[src/rtl/data_mem_ctrl.sv]
// rtl/data_mem_ctrl.sv - load/store stage bridging the core to a multi-cycle memory
//
// Ports:
//   CLK, rst                 clock (rising edge), asynchronous active-high reset
//   MemRead, MemWrite        load/store request from the control unit
//   Addr, WData              byte address (ALUOut) and store data (WriteData)
//   RData                    load data back to the datapath
//   Stall                    freezes PC / register writes while high
//   MisalignErr              access with Addr[1:0] != 0 (no request issued)
//   TimeoutErr               one-cycle pulse when an access is aborted
//   mem_req_*                registered valid/ready request channel (word aligned)
//   mem_resp_valid/rdata     valid-only read response channel, sampled in WAIT only
module data_mem_ctrl #(
  parameter int ADDRESS_WIDTH = 32,
  parameter int DATA_WIDTH    = 32,
  parameter int TIMEOUT       = 255
) (
  input  logic                     CLK,
  input  logic                     rst,
  input  logic                     MemRead,
  input  logic                     MemWrite,
  input  logic [ADDRESS_WIDTH-1:0] Addr,
  input  logic [DATA_WIDTH-1:0]    WData,
  output logic [DATA_WIDTH-1:0]    RData,
  output logic                     Stall,
  output logic                     MisalignErr,
  output logic                     TimeoutErr,
  output logic                     mem_req_valid,
  input  logic                     mem_req_ready,
  output logic                     mem_req_we,
  output logic [ADDRESS_WIDTH-1:0] mem_req_addr,
  output logic [DATA_WIDTH-1:0]    mem_req_wdata,
  input  logic                     mem_resp_valid,
  input  logic [DATA_WIDTH-1:0]    mem_resp_rdata
);

  localparam int CW = $clog2(TIMEOUT + 1);
  localparam logic [CW-1:0] CNT_LAST = CW'(TIMEOUT - 1);

  typedef enum logic [1:0] {IDLE, REQ, WAIT, DONE} state_t;

  state_t                  state;
  state_t                  state_next;
  logic [CW-1:0]           cnt;
  logic [DATA_WIDTH-1:0]   rdata_q;
  logic                    timeout_q;
  logic                    access;
  logic                    busy;
  logic                    expire;
  logic                    complete;
  logic                    abort;

  assign access      = (MemRead | MemWrite) && (Addr[1:0] == 2'b00);
  assign MisalignErr = (MemRead | MemWrite) && (Addr[1:0] != 2'b00);
  assign busy        = (state == REQ) || (state == WAIT);
  assign Stall       = ((state == IDLE) && access) || busy;
  // A misaligned access shows zero on the data path for that cycle only;
  // the last loaded value is still held underneath.
  assign RData       = MisalignErr ? '0 : rdata_q;
  assign TimeoutErr  = timeout_q;

  // Completion on the expiry cycle takes priority over the abort.
  // A read accepted on the expiry cycle has not completed, so it aborts.
  assign expire   = busy && (cnt == CNT_LAST);
  assign complete = ((state == REQ) && mem_req_ready && mem_req_we) ||
                    ((state == WAIT) && mem_resp_valid);
  assign abort    = expire && !complete;

  always_ff @(posedge CLK or posedge rst) begin
    if (rst) begin
      state <= IDLE;
    end else begin
      state <= state_next;
    end
  end

  always_comb begin
    state_next = state;
    case (state)
      IDLE: if (access) state_next = REQ;
      REQ: begin
        if (abort)              state_next = DONE;
        else if (mem_req_ready) state_next = mem_req_we ? DONE : WAIT;
      end
      WAIT: if (complete || abort) state_next = DONE;
      DONE: state_next = IDLE;
      default: state_next = IDLE;
    endcase
  end

  always_ff @(posedge CLK or posedge rst) begin
    if (rst) begin
      cnt           <= '0;
      rdata_q       <= '0;
      timeout_q     <= 1'b0;
      mem_req_valid <= 1'b0;
      mem_req_we    <= 1'b0;
      mem_req_addr  <= '0;
      mem_req_wdata <= '0;
    end else begin
      timeout_q <= abort;
      case (state)
        IDLE: begin
          if (access) begin
            cnt           <= '0;
            mem_req_valid <= 1'b1;
            mem_req_we    <= MemWrite;
            mem_req_addr  <= {Addr[ADDRESS_WIDTH-1:2], 2'b00};
            mem_req_wdata <= WData;
          end
        end
        REQ: begin
          cnt <= cnt + CW'(1);
          if (mem_req_ready || abort) mem_req_valid <= 1'b0;
          if (abort) rdata_q <= '0;
        end
        WAIT: begin
          cnt <= cnt + CW'(1);
          if (mem_resp_valid) rdata_q <= mem_resp_rdata;
          else if (abort)     rdata_q <= '0;
        end
        default: ;
      endcase
    end
  end

endmodule

[config.mk]
export PLATFORM = ihp-sg13g2
export DESIGN_NAME = data_mem_ctrl
export DESIGN_NICKNAME = d
export VERILOG_FILES = /design/src/rtl/data_mem_ctrl.sv
export SDC_FILE = /design/constraint.sdc
export NUM_CORES = 1
export LEC_CHECK = 0
export BUFFER_PORTS_ARGS = -buffer_cell sg13g2_buf_2
export CORE_UTILIZATION = 54
export CTS_CLUSTER_SIZE = 4
export DETAILED_ROUTE_END_ITERATION = 6
export PLACE_DENSITY = 0.88
export SLEW_MARGIN = 20
export SYNTH_ARGS = -nofsm -noshare
export SYNTH_HDL_FRONTEND = slang
export SYNTH_SLANG_ARGS = --single-unit
export TNS_END_PERCENT = 100
[constraint.sdc]
create_clock -name CLK -period 3.7 [get_ports CLK]
set_input_delay 0.74 -clock CLK [delete_from_list [all_inputs] [get_ports CLK]]
set_output_delay 0.74 -clock CLK [all_outputs]
set_load 0.005 [all_outputs]
# Yosys cells after proc, flatten, opt, wreduce, memory -nomap -nowiden
# Cells that the tools add are included.
# totals
latch_bits	0
out_inout_bits	101
mem_bits_ro	0
inputBits	102
ramBits	0
n_memories	0
reg_bits	107
elab_cells	58
# op_classes
magnitude_cmp	0
shift	0
reduce_logical	25
n_bitwise	1
muxes	15
div	0
eq_ne	8
add_sub_neg	1
multipliers	0
# ops
cell	n
$mux 32	3
$pmux 32 s2	1
$pmux 8 s2	1
$add 8x1->8 const B	1
$eq 8x8->1 const B	1
$logic_and 1x1->1	8
$mux 2	4
$mux 8	1
$pmux 2 s4	1
$reduce_bool 2->1	4
$reduce_and 3->1	2
$logic_or 1x1->1	5
$eq 2x2->1 const B	2
$logic_not 2->1	2
$ne 2x1->1 const B	2
$reduce_and 2->1	2
$mux 1	3
$ne 3x3->1 const B	1
$eq 2x1->1 const B	1
$ne 2x2->1 const B	1
$pmux 1 s2	1
$reduce_or 2->1	1
$logic_not 1->1	1
$or 1x1->1	1

# Longest topological paths before layout
# Gate-level depths: netlist of the first run.
# logic_depth
word_depth	9
ltp_mapped	7
depth_no_buf	4

# Worst setup path before layout of the first run
# No wires, ideal clock.
# synth_path
path_type	input -> output
start	in Addr[0]
end	out RData[22]
t_arrival_ps	1157
n_path_buf	1
path_stages	4
required_time_ps	2960
path_slack_ps	1803
path_cell_list	nor2_1 > nor2_1 > buf_1 > nor2b_1
# synth_between
elab_chain_cells	3
# synth_lines
element	line_no	rtl
from (decl)	22	input logic [ADDRESS_WIDTH-1:0] Addr,
$reduce_bool 2->1	54	assign MisalignErr = (MemRead | MemWrite) && (Addr[1:0] != 2'b00);
$logic_and 1x1->1	54	
via MisalignErr	26	output logic MisalignErr,
$mux 32	59	assign RData = MisalignErr ? '0 : rdata_q;
to (decl)	24	output logic [DATA_WIDTH-1:0] RData,
# The timed path passes the listed nets, and every way through them passes these cells.

# Worst setup path after layout of the first run
# layout_path
start	in Addr[0]
end	out RData[5]
# layout_between
elab_chain_cells	3
# layout_lines
element	line_no
$reduce_bool 2->1	54
$logic_and 1x1->1	54
$mux 32	59
# Every way passes these cells.

==> metrics.txt, run 1 <==
result of the run=finished, violations left; violated checks=fanout limit; crit-path most repeated cell=buf_1; total number of vias=3854; most utilized layer in the global route result=Metal2; design area=10900 um2; Max Transition Viols Final=0; Top-Level Pins=203; CTS Sinks=107; GRT Total Usage=9.54%; TritonCTS clock tree=built; flip-flop and latch count after synthesis=107; commonest cells after routing, fill and taps aside=buf_2 (200), dfrbpq_1 (107), nand2_1 (70), mux2_1 (64), buf_1 (49); # rows=33; type of the most critical hold path=flop to flop; GR Layer Usage Metal4=0%; Die Y=163 um; tapcells inserted=0; TritonRoute pass-1 iters=4; hold slack=0.295 ns; Sw Ratio=21.9%; final worst path period share=68.4%; Chip Width=163 um; critical path's slowest cell=nor2_1; f_max=0.395 GHz; initial antenna violation count=0; Post-layout nets=761; Metal2 track utilization from global routing=28.4%; drt first-iter violations=128; cell-by-cell trace of the critical path=buf_2 > nor2_1 > nor2_1 > buf_1 > buf_1 > buf_1 > nor2b_1 > buf_2; count of unresolved DRC violations after routing=0; fin util=69.0%; kind of start point of the critical path=input pin; Setup Skew=0.00464 ns; overall routed net length=19000 um; vias per inst=5.82; part of the total power dissipated in sequential elements=59.8%; static leakage=388 nW; average wire per standard cell=28.8 um; Hold Buf Count CTS=0; clock transition at the register clock pins on the worst setup and hold paths after CTS=0.04 ns; Max-Slew Margin vs Limit=86.4%; initial core utilization=55.6%; total of warnings raised by yosys=1; start-to-end type of the worst setup path=input pin to output pin; number of hold-slack violations in the final timing report=0; post-synthesis instance area=between 8000 and 9000 um2; fraction of layout cells with a size suffix above 1=33.7%; total net switching power=0.000913 W; CTS Root Cell=buf_4; IO buf count=200; number of diodes added for antenna fixing=0; minimum clock period after layout=2.53 ns; commonest non-fill, non-tap cell in the layout=buf_2; Crit path largest cell delay=0.21 ns; synthesized instance count=about 420; worst-skew pair later-pin latency=0.33 ns; TritonCTS Buffers=17; setup-violating endpoint count in the final report=0; clock group share of total power=between 10% and 20%; layout overhead on the synthesized area=24.0%; maximum vdd ir drop=0.00313 V; power per cell area=381 nW/um2; data required time of the critical path=2.96 ns; core area=15900 um2; H-tree levels=4; maxcap violations=0; Detail Placement HPWL=15600 um; accumulated negative setup slack=0 ns; via count of the first global-routing pass=~4000; Internal=0.00326 W; global-route wire length before repair=roughly 28000 um; global routing usage on Metal3=11.7%; instance area after placement=10500 um2; data arrival time of the critical path=around 1.8 ns; Non-Filler Instances=662; number of nets still failing antenna checks after routing=0; global placer's final weighted congestion=0.537; Post-CTS Setup Inserts=0; portion of total power attributed to combinational logic=~26%; worst-margin pin slew=0.342 ns; Max FO, Critical Path=8; largest net degree at the start of global routing=17; mean instance size in the synthesized netlist=20.9 um2; placed cell count=640; aggregate global routing overflow=0; max-fanout violation count=1; number of gates resized after cts=0; sequential cell area fraction in the yosys report=59.4%; CTS max path bufs=2; nature of the critical path endpoint=output pin; Synth cell types=29; setup repair after global routing missed its margin=no; die footprint=about 27000 um2
## layout make-up
| cell class | instances | area [um2] |
|---|---|---|
| Tie cell | 2 | 14.5 |
| Sequential cell | 107 | 5240 |
| Timing Repair Buffer | 249 | 2170 |
| Fill cell | 722 | 4920 |
| Multi-Input combinational cell | 274 | 3060 |
| Clock inverter | 5 | 27.2 |
| Inverter | 8 | 43.5 |
| Clock buffer | 17 | 392 |
## Yosys cell counts
cell type  instances  share of area [%]
buf_1             14                1.2
nand3b_1           3               0.43
or2_1              2               0.21
a21o_1             4               0.58
nand4_1            5               0.62
nor2b_1           38                3.9
nand2b_1           6               0.62
mux2_2             1               0.23
nand2_1           70                5.8
nor4_2             1               0.25
buf_4              1               0.16
xnor2_1            1               0.16
inv_1              8               0.49
buf_8             14                3.7
a21oi_2            2               0.33
tielo              1              0.082
nor3_1             1               0.10
buf_2              3               0.31
and4_1             4               0.66
a21oi_1           44                4.5
o21ai_1            4               0.41
nor2_2             2               0.25
and2_1             4               0.41
nor2_1             5               0.41
a22oi_1            2               0.25
dfrbpq_1         107                 59
a221oi_1           5               0.82
mux2_1            64                 13
nand3_1            6               0.62
## per-stage QoR
step	power (W)	worst slack (ns)
2_1_floorplan	0.00310	0.914
3_3_place_gp	0.00353	1.20
3_5_place_dp	0.00359	1.14
4_1_cts	0.00420	1.14
5_1_grt	0.00437	1.01
6_report	0.00417	1.17
## worst max-delay path, delay by kind of cell
kind	cells	cell delay, ns
buffers and inverters	5	0.72
AND/OR/NAND/NOR	3	0.32
## path summary, 6_finish.rpt
path,from,end,slack [ns],cells past startpoint
setup / recovery,Addr[0],RData[5],1.17,8
hold / removal,rdata_q[17],rdata_q[17],0.30,2
setup reg to reg,state[1],mem_req_wdata[14],1.86,6
hold reg to reg,rdata_q[17],rdata_q[17],0.30,2
max in group asynchronous,rst,mem_req_wdata[1],2.18,5
min in group asynchronous,rst,mem_req_addr[12],0.73,2
## logic make-up (layout without fill, tap and decap cells)
logic type,count (synthesis),after routing,share of synthesized area (%)
flip-flops,107,107,59.4
XOR/XNOR,1,1,0.164
other,1,2,0.0822
AND/OR/NAND/NOR,147,147,14.2
buffers and inverters,40,279,5.86
AO/OA/AOI/OAI,61,61,6.91
multiplexers,65,65,13.4
## sequential cells by signal, summed over array words and instances, names as in the netlist
signal and count:
TimeoutErr 1, cnt 8, mem_req_addr 30, mem_req_valid 1, mem_req_wdata 32, mem_req_we 1
rdata_q 32, state 2
## power groups by stage
stage          registers (W)  logic [W]  clock network [W]
2_1_floorplan        0.00246   0.000635                  0
3_3_place_gp         0.00249    0.00104                  0
3_5_place_dp         0.00251    0.00108                  0
4_1_cts              0.00249    0.00109           0.000614
5_1_grt              0.00254    0.00117           0.000655
6_report             0.00249    0.00108           0.000601
## metal layers
layer	part of all wire, %	routed length, um	up-vias
Metal1	-	-	1985
Metal2	62	11800	1795
Metal3	35	6710	74
Metal4	3.0	576	0
Metal5	0	0	-
Power figures use the tool's default switching activity.
==> run 2: changes to the inputs <==
- ABC_AREA: unset -> 1
- CORE_UTILIZATION: 54 -> 49
- PLACE_DENSITY: 0.88 -> 0.81
- clock period: 3.7 -> 2.38 ns (I/O delays scaled with it)
==> run 2 against run 1 <==
  * The flow still finishes with violations (fanout limit)
  * Sequential cell count did not move
  * Synthesized area fell by 4.6%
  * Via count fell by 4.7%
  * Worst setup slack got worse by 0.59 ns
  * Largest power group unchanged
  * Highest routed layer is now Metal5
==> metrics.txt, run 2 <==
Post-layout nets=757 (-0.53%); total of warnings raised by yosys=1 (unchanged); kind of cell adding the most delay to the critical path=simple AND/OR/NAND/NOR gates; Hold Buf Count CTS=0 (unchanged); core area=16800 um2 (+5.8%); drt first-iter violations=150 (+17%); most repeated cell in the gate-level netlist after synthesis=dfrbpq_1; data required time of the critical path=1.90 ns (-1.06 ns); violated checks=fanout limit; number of gates resized after cts=0 (unchanged); number of nets still failing antenna checks after routing=0 (unchanged); DRT Metal2 WL=10700 um (-8.8%); commonest cells after routing, fill and taps aside=buf_2 (202), dfrbpq_1 (107), mux2_1 (63), nand2_1 (58), buf_1 (51); tapcells inserted=0 (unchanged); critical path's slowest cell=nor2_1; worst-margin pin slew=0.460 ns (+0.118 ns); mean instance size in the synthesized netlist=20.7 um2 (-1.1%); setup-violating endpoint count in the final report=0 (unchanged); worst flop-to-flop path endpoint=mem_req_addr[30]; total number of vias=3673 (-4.7%); TritonCTS Buffers=17 (unchanged); Top FF cell, synth=dfrbpq_1; # rows=34 (+3.0%); maxcap violations=0 (unchanged); Crit path largest cell delay=0.35 ns (+0.14 ns); initial antenna violation count=0 (unchanged); top cells by area in the synthesized netlist=dfrbpq_1 (62%), mux2_1 (14%), nand2_1 (5.0%); Metal4 WL=134 um (-77%); crit path launch=MemWrite; CTS max path bufs=2 (unchanged); routed length on Metal3=7270 um (+8.3%); maximum vdd ir drop=0.0114 V (+270%); f_max=between 0.5 and 0.6 GHz; TritonRoute pass-1 iters=4 (unchanged); buffer and inverter count on the worst path=3 (-2); aggregate global routing overflow=0 (unchanged); H-tree levels=4 (unchanged); largest net degree at the start of global routing=17 (unchanged); total net switching power=0.00137 W (+50%); TritonCTS clock tree=built; count of unresolved DRC violations after routing=0 (unchanged); layout overhead on the synthesized area=27.8%; average wire per standard cell=27.6 um (-4.2%); hold slack=0.298 ns (+0.00262 ns); start-to-end type of the worst setup path=input pin to output pin; Die Y=166 um (+2.0%); static leakage=450 nW (+16%); result of the run=finished, violations left; number of diodes added for antenna fixing=0 (unchanged); clock group share of total power=14.5% (about the same); part of the total power dissipated in sequential elements=60.5% (+0.7 points); type of the most critical hold path=flop to flop; most instantiated cells after synthesis=dfrbpq_1 (107), mux2_1 (63), nand2_1 (58); synthesized instance count=407 (-3.6%); CTS Root Cell=buf_4; power per cell area=593 nW/um2 (+56%); cell-by-cell trace of the critical path=buf_2 > nor2_1 > nor2_1 > buf_1 > nor2b_1 > buf_2; Post-CTS Setup Inserts=0 (unchanged); Yosys top cell area share=62.2% (+2.9 points); origin of the critical flop-to-flop path=state[1]; registers with the highest flip-flop counts=mem_req_wdata: 32 flops, rdata_q: 32 flops, mem_req_addr: 30 flops; Sw Ratio=21.4% (-0.45 points); Max Transition Viols Final=0 (unchanged); accumulated negative setup slack=0 ns (unchanged); vias per inst=5.58 (-4.1%); CTS Sinks=107 (unchanged); sequential cell area fraction in the yosys report=62.2% (+2.9 points); overall routed net length=18100 um (-4.8%); fin util=64.2% (-4.8 points); Top-Level Pins=203 (unchanged); Internal=0.00502 W (+54%); minimum clock period after layout=1.80 ns; flip-flop and latch count after synthesis=107 (unchanged); total stage count of the critical path=6 (-2); fraction of layout cells with a size suffix above 1=34.2% (+0.51 points); global-route wire length before repair=27800 um (-1.7%); setup repair after global routing missed its margin=no; Max-Slew Margin vs Limit=81.6% (-4.7 points); die footprint=27600 um2 (+4.0%); commonest non-fill, non-tap cell in the layout=buf_2; kind of start point of the critical path=input pin; Chip Width=166 um (+2.0%); post-synthesis instance area=8420 um2 (-4.6%); r2r worst-path depth=5 (-1); global placer's final weighted congestion=0.578 (+7.7%); portion of total power attributed to combinational logic=24.9% (-0.9 points); number of hold-slack violations in the final timing report=0 (unchanged); data arrival time of the critical path=1.33 ns (-0.46 ns); via count of the first global-routing pass=3922 (+0.77%); IO buf count=200 (unchanged); reg-to-reg slack, setup=1.02 ns (-0.84 ns); initial core utilization=50.2% (-5.4 points); final worst path period share=75.8%; max-fanout violation count=1 (unchanged); GRT Total Usage=8.88% (-0.66 points); Max FO, Critical Path=8 (unchanged); Setup Skew=0.00290 ns (-0.00174 ns); nature of the critical path endpoint=output pin; Synth cell types=18 (-38%); Detail Placement HPWL=15000 um (-3.9%); library cell occupying the most area in the post-synthesis netlist=dfrbpq_1; worst-skew pair later-pin latency=0.33 ns (about the same); least setup slack across all paths after layout=0.577 ns (-0.592 ns); pre-CTS WS=0.557 ns (-0.588 ns); clock transition at the register clock pins on the worst setup and hold paths after CTS=0.04 ns (about the same); Setup crit end=RData[28]
## run 2: power by group through the flow
| stage | logic [W] | clock network, W | registers [W] |
|---|---|---|---|
| 6_report | 0.00159 | 0.000929 | 0.00386 |
| 5_1_grt | 0.00175 | 0.00102 | 0.00394 |
| 4_1_cts | 0.00161 | 0.000947 | 0.00387 |
| 3_5_place_dp | 0.00160 | 0 | 0.00390 |
| 3_3_place_gp | 0.00156 | 0 | 0.00387 |
| 2_1_floorplan | 0.000862 | 0 | 0.00383 |
## run 2: metal layers
metal,up-vias,GRT usage (%),part of all wire (%)
Metal2,1677,24.3,59
Metal4,2,0,0.74
Metal3,53,12.7,40
Metal1,1941,-,-
Metal5,-,0,0.039
## run 2: how the worst min path moves through the flow
| stage | from | to | slack [ns] | cells after the start |
|---|---|---|---|---|
| finish | cnt[2] | cnt[2] | 0.30 | 2 |
| global route | WData[2] | mem_req_wdata[2] | 0.30 | 2 |
| CTS | cnt[2] | cnt[2] | 0.30 | 2 |
| detailed placement | cnt[2] | cnt[2] | 0.29 | 2 |
| global placement | cnt[2] | cnt[2] | 0.28 | 2 |
| floorplan | cnt[2] | cnt[2] | 0.27 | 2 |
## run 2: logic make-up (layout without fill, tap and decap cells)
kind of cell	count (synthesis)	count (layout)	share of synthesized area, %
buffers and inverters	38	288	4.27
muxes	63	63	13.6
and+or+nand+nor	151	151	14.8
DFF	107	107	62.2
other	1	2	0.0862
AOI/OAI and AO/OA	47	47	5.06
## run 2: layout make-up
type	count	area [um2]
fill	819	6010
sequential	107	5240
multi-input combinational	261	2810
timing repair buffer	253	2200
clock buffer	17	392
inverter	13	74.4
clock inverter	5	27.2
tie	2	14.5
## run 2: worst min-delay path: stages, from the launching register on
cell and delay [ns]:
dfrbpq_1 0.19, a21oi_1 0.05, nor2_1 0.03
## run 2: stage by stage
step                      power, W  instance area [um2]  std cells
after global routing       0.00670                10800        658
after detailed placement   0.00550                10300        636
final                      0.00639                10800        658
after CTS                  0.00643                10800        658
after global placement     0.00543                10300        636
after floorplan            0.00469                 8430        408
==> run 3: changes to the inputs <==
- clock period: 2.38 -> 1.8 ns (I/O delays scaled with it)
==> run 3 against run 2 <==
  * The run still ends with fanout limit unresolved
  * Count of clock-buffer cells in the layout is the same
  * Sequential share of layout area shrank 0.066 points
  * Via count grew 0.63%
  * Non-clock buffer count shrank 2
  * Power grew 33%
  * Final cell count shrank 0.30%
  * Register-to-register slack lost 0.44 ns
  * Routed wire length grew 1.1%
  * Clock skew grew 0.0032 ns
  * First-iteration DRC count grew 24%
  * Sequential power grew 32%
  * Worst setup slack lost 0.26 ns
  * Largest cell class unchanged
  * Largest power group unchanged
==> metrics.txt, run 3 (synthesis gave the netlist of run 2 again) <==
result of the run=finished, violations left; violated checks=fanout limit; count of unresolved DRC violations after routing=0 (unchanged); minimum clock period after layout=about 1.5 ns; CTS Root Cell=buf_4; initial antenna violation count=0 (unchanged); TritonCTS clock tree=built; average wire per standard cell=27.9 um (+1.4%); TritonCTS Buffers=17 (unchanged); Crit path largest cell delay=0.22 ns (-0.13 ns); layout overhead on the synthesized area=28.0%; Metal4 WL=422 um (+210%); vias per inst=5.63 (+0.93%); kind of start point of the critical path=flop; drt first-iter violations=186 (+24%); core area=16800 um2 (unchanged); worst flop-to-flop path endpoint=mem_req_addr[28]; routed length on Metal3=7180 um (-1.2%); CTS Sinks=107 (unchanged); H-tree levels=4 (unchanged); Die Y=166 um (unchanged); number of nets still failing antenna checks after routing=0 (unchanged); sequential cell area=5240 um2 (unchanged); TritonRoute pass-1 iters=4 (unchanged); Detail Placement HPWL=15100 um (+0.86%); hold slack=0.211 ns (-0.0875 ns); commonest non-fill, non-tap cell in the layout=buf_2; global-route wire length before repair=27900 um (+0.39%); origin of the critical flop-to-flop path=state[1]; r2r worst-path depth=5 (unchanged); Chip Width=166 um (unchanged); reg-to-reg slack, setup=0.58 ns (-0.44 ns); number of diodes added for antenna fixing=0 (unchanged); maxcap violations=0 (unchanged); least setup slack across all paths after layout=0.320 ns (-0.257 ns); Setup Skew=0.00607 ns (+0.00317 ns); Max Transition Viols Final=0 (unchanged); nature of the critical path endpoint=output pin; Max FO, Critical Path=5 (-3); Setup crit end=Stall; die footprint=27600 um2 (unchanged); setup-violating endpoint count in the final report=0 (unchanged); maximum vdd ir drop=0.0146 V (+28%); largest net degree at the start of global routing=17 (unchanged); critical path's slowest cell=dfrbpq_1; area of the multi-input gates=2810 um2 (unchanged); f_max=0.676 GHz; accumulated negative setup slack=0 ns (unchanged); overall routed net length=18300 um (+1.1%); via count of the first global-routing pass=3877 (-1.1%); worst-margin pin slew=0.249 ns (-0.211 ns); initial core utilization=50.2% (unchanged); IO buf count=200 (unchanged); # rows=34 (unchanged); final worst path period share=82.2%; fraction of layout cells with a size suffix above 1=35.1% (+0.87 points); aggregate global routing overflow=0 (unchanged); data arrival time of the critical path=1.12 ns (-0.21 ns); highest routing layer actually used=Metal4; clock transition at the register clock pins on the worst setup and hold paths after CTS=0.04 ns (about the same); crit path launch=state[1]; Hold Buf Count CTS=0 (unchanged); start-to-end type of the worst setup path=flop to output pin; Max-Slew Margin vs Limit=90.1% (+8.4 points); Top-Level Pins=203 (unchanged); type of the most critical hold path=input pin to flop; setup repair after global routing missed its margin=no; global placer's final weighted congestion=0.570 (-1.4%); tapcells inserted=0 (unchanged); power per cell area=785 nW/um2 (+32%); cell-by-cell trace of the critical path=nor2_1 > nand2_1 > nand2_2 > inv_1 > buf_2; DRT Metal2 WL=10700 um (about the same); CTS max path bufs=2 (unchanged); Post-CTS Setup Inserts=0 (unchanged); registers with the highest flip-flop counts=mem_req_wdata: 32 flops, rdata_q: 32 flops, mem_req_addr: 30 flops; number of gates resized after cts=0 (unchanged); data required time of the critical path=1.44 ns (-0.46 ns); pre-CTS WS=0.360 ns (-0.196 ns); GRT Total Usage=9.04% (+0.16 points); static leakage=453 nW (+0.68%); max-fanout violation count=1 (unchanged); number of hold-slack violations in the final timing report=0 (unchanged); Post-layout nets=755 (-0.26%); total number of vias=3696 (+0.63%); commonest cells after routing, fill and taps aside=buf_2 (205), dfrbpq_1 (107), mux2_1 (63), nand2_1 (58), buf_1 (44); number of filler cells placed in the layout=820 (+0.12%); worst-skew pair later-pin latency=0.34 ns (about the same)
==> run 3: cell count changes in the layout (fill, tap and decap cells not counted), sizes merged <==
cell / delta
buf: -2
==> run 3: where the power goes <==
part | switching [W] | internal, W
clock | 0.000558 | 0.000679
sequential | 0.000385 | 0.00473
combinational | 0.000884 | 0.00123
==> run 3: layer usage <==
layer	vias to the layer above	track usage (%)
Metal1	1945	-
Metal2	1680	25.0
Metal5	-	0
Metal4	0	0.131
Metal3	71	12.6
==> run 3: how the worst min path moves through the flow <==
stage,start,endpoint,slack (ns),cells after the start
floorplan,cnt[2],cnt[2],0.27,2
global placement,cnt[2],cnt[2],0.28,2
detailed placement,rdata_q[22],rdata_q[22],0.29,2
CTS,Addr[16],mem_req_addr[16],0.19,2
global route,Addr[16],mem_req_addr[16],0.16,2
finish,Addr[16],mem_req_addr[16],0.21,2
==> run 3: per-stage QoR <==
step           util, %  cells  total power, W  instance area, um2
5_1_grt           64.3    656         0.00891               10800
3_3_place_gp      61.8    634         0.00720               10400
6_report          64.3    656         0.00847               10800
2_1_floorplan        -    408         0.00620                8430
3_5_place_dp      61.8    634         0.00730               10400
4_1_cts           64.3    656         0.00855               10800
==> run 3: critical path: cells and delay by family (launching register included) <==
kind                   cells  cell delay, ns
buffers and inverters      2            0.20
and+or+nand+nor            3            0.36
DFF                        1            0.22
==> run 3: layout make-up <==
cell class                      instances  area share [%]
Clock buffer                           17            3.64
Clock inverter                          5           0.252
Inverter                               13           0.690
Multi-Input combinational cell        261            26.1
Sequential cell                       107            48.6
Tie cell                                2           0.135
Timing Repair Buffer                  251            20.6
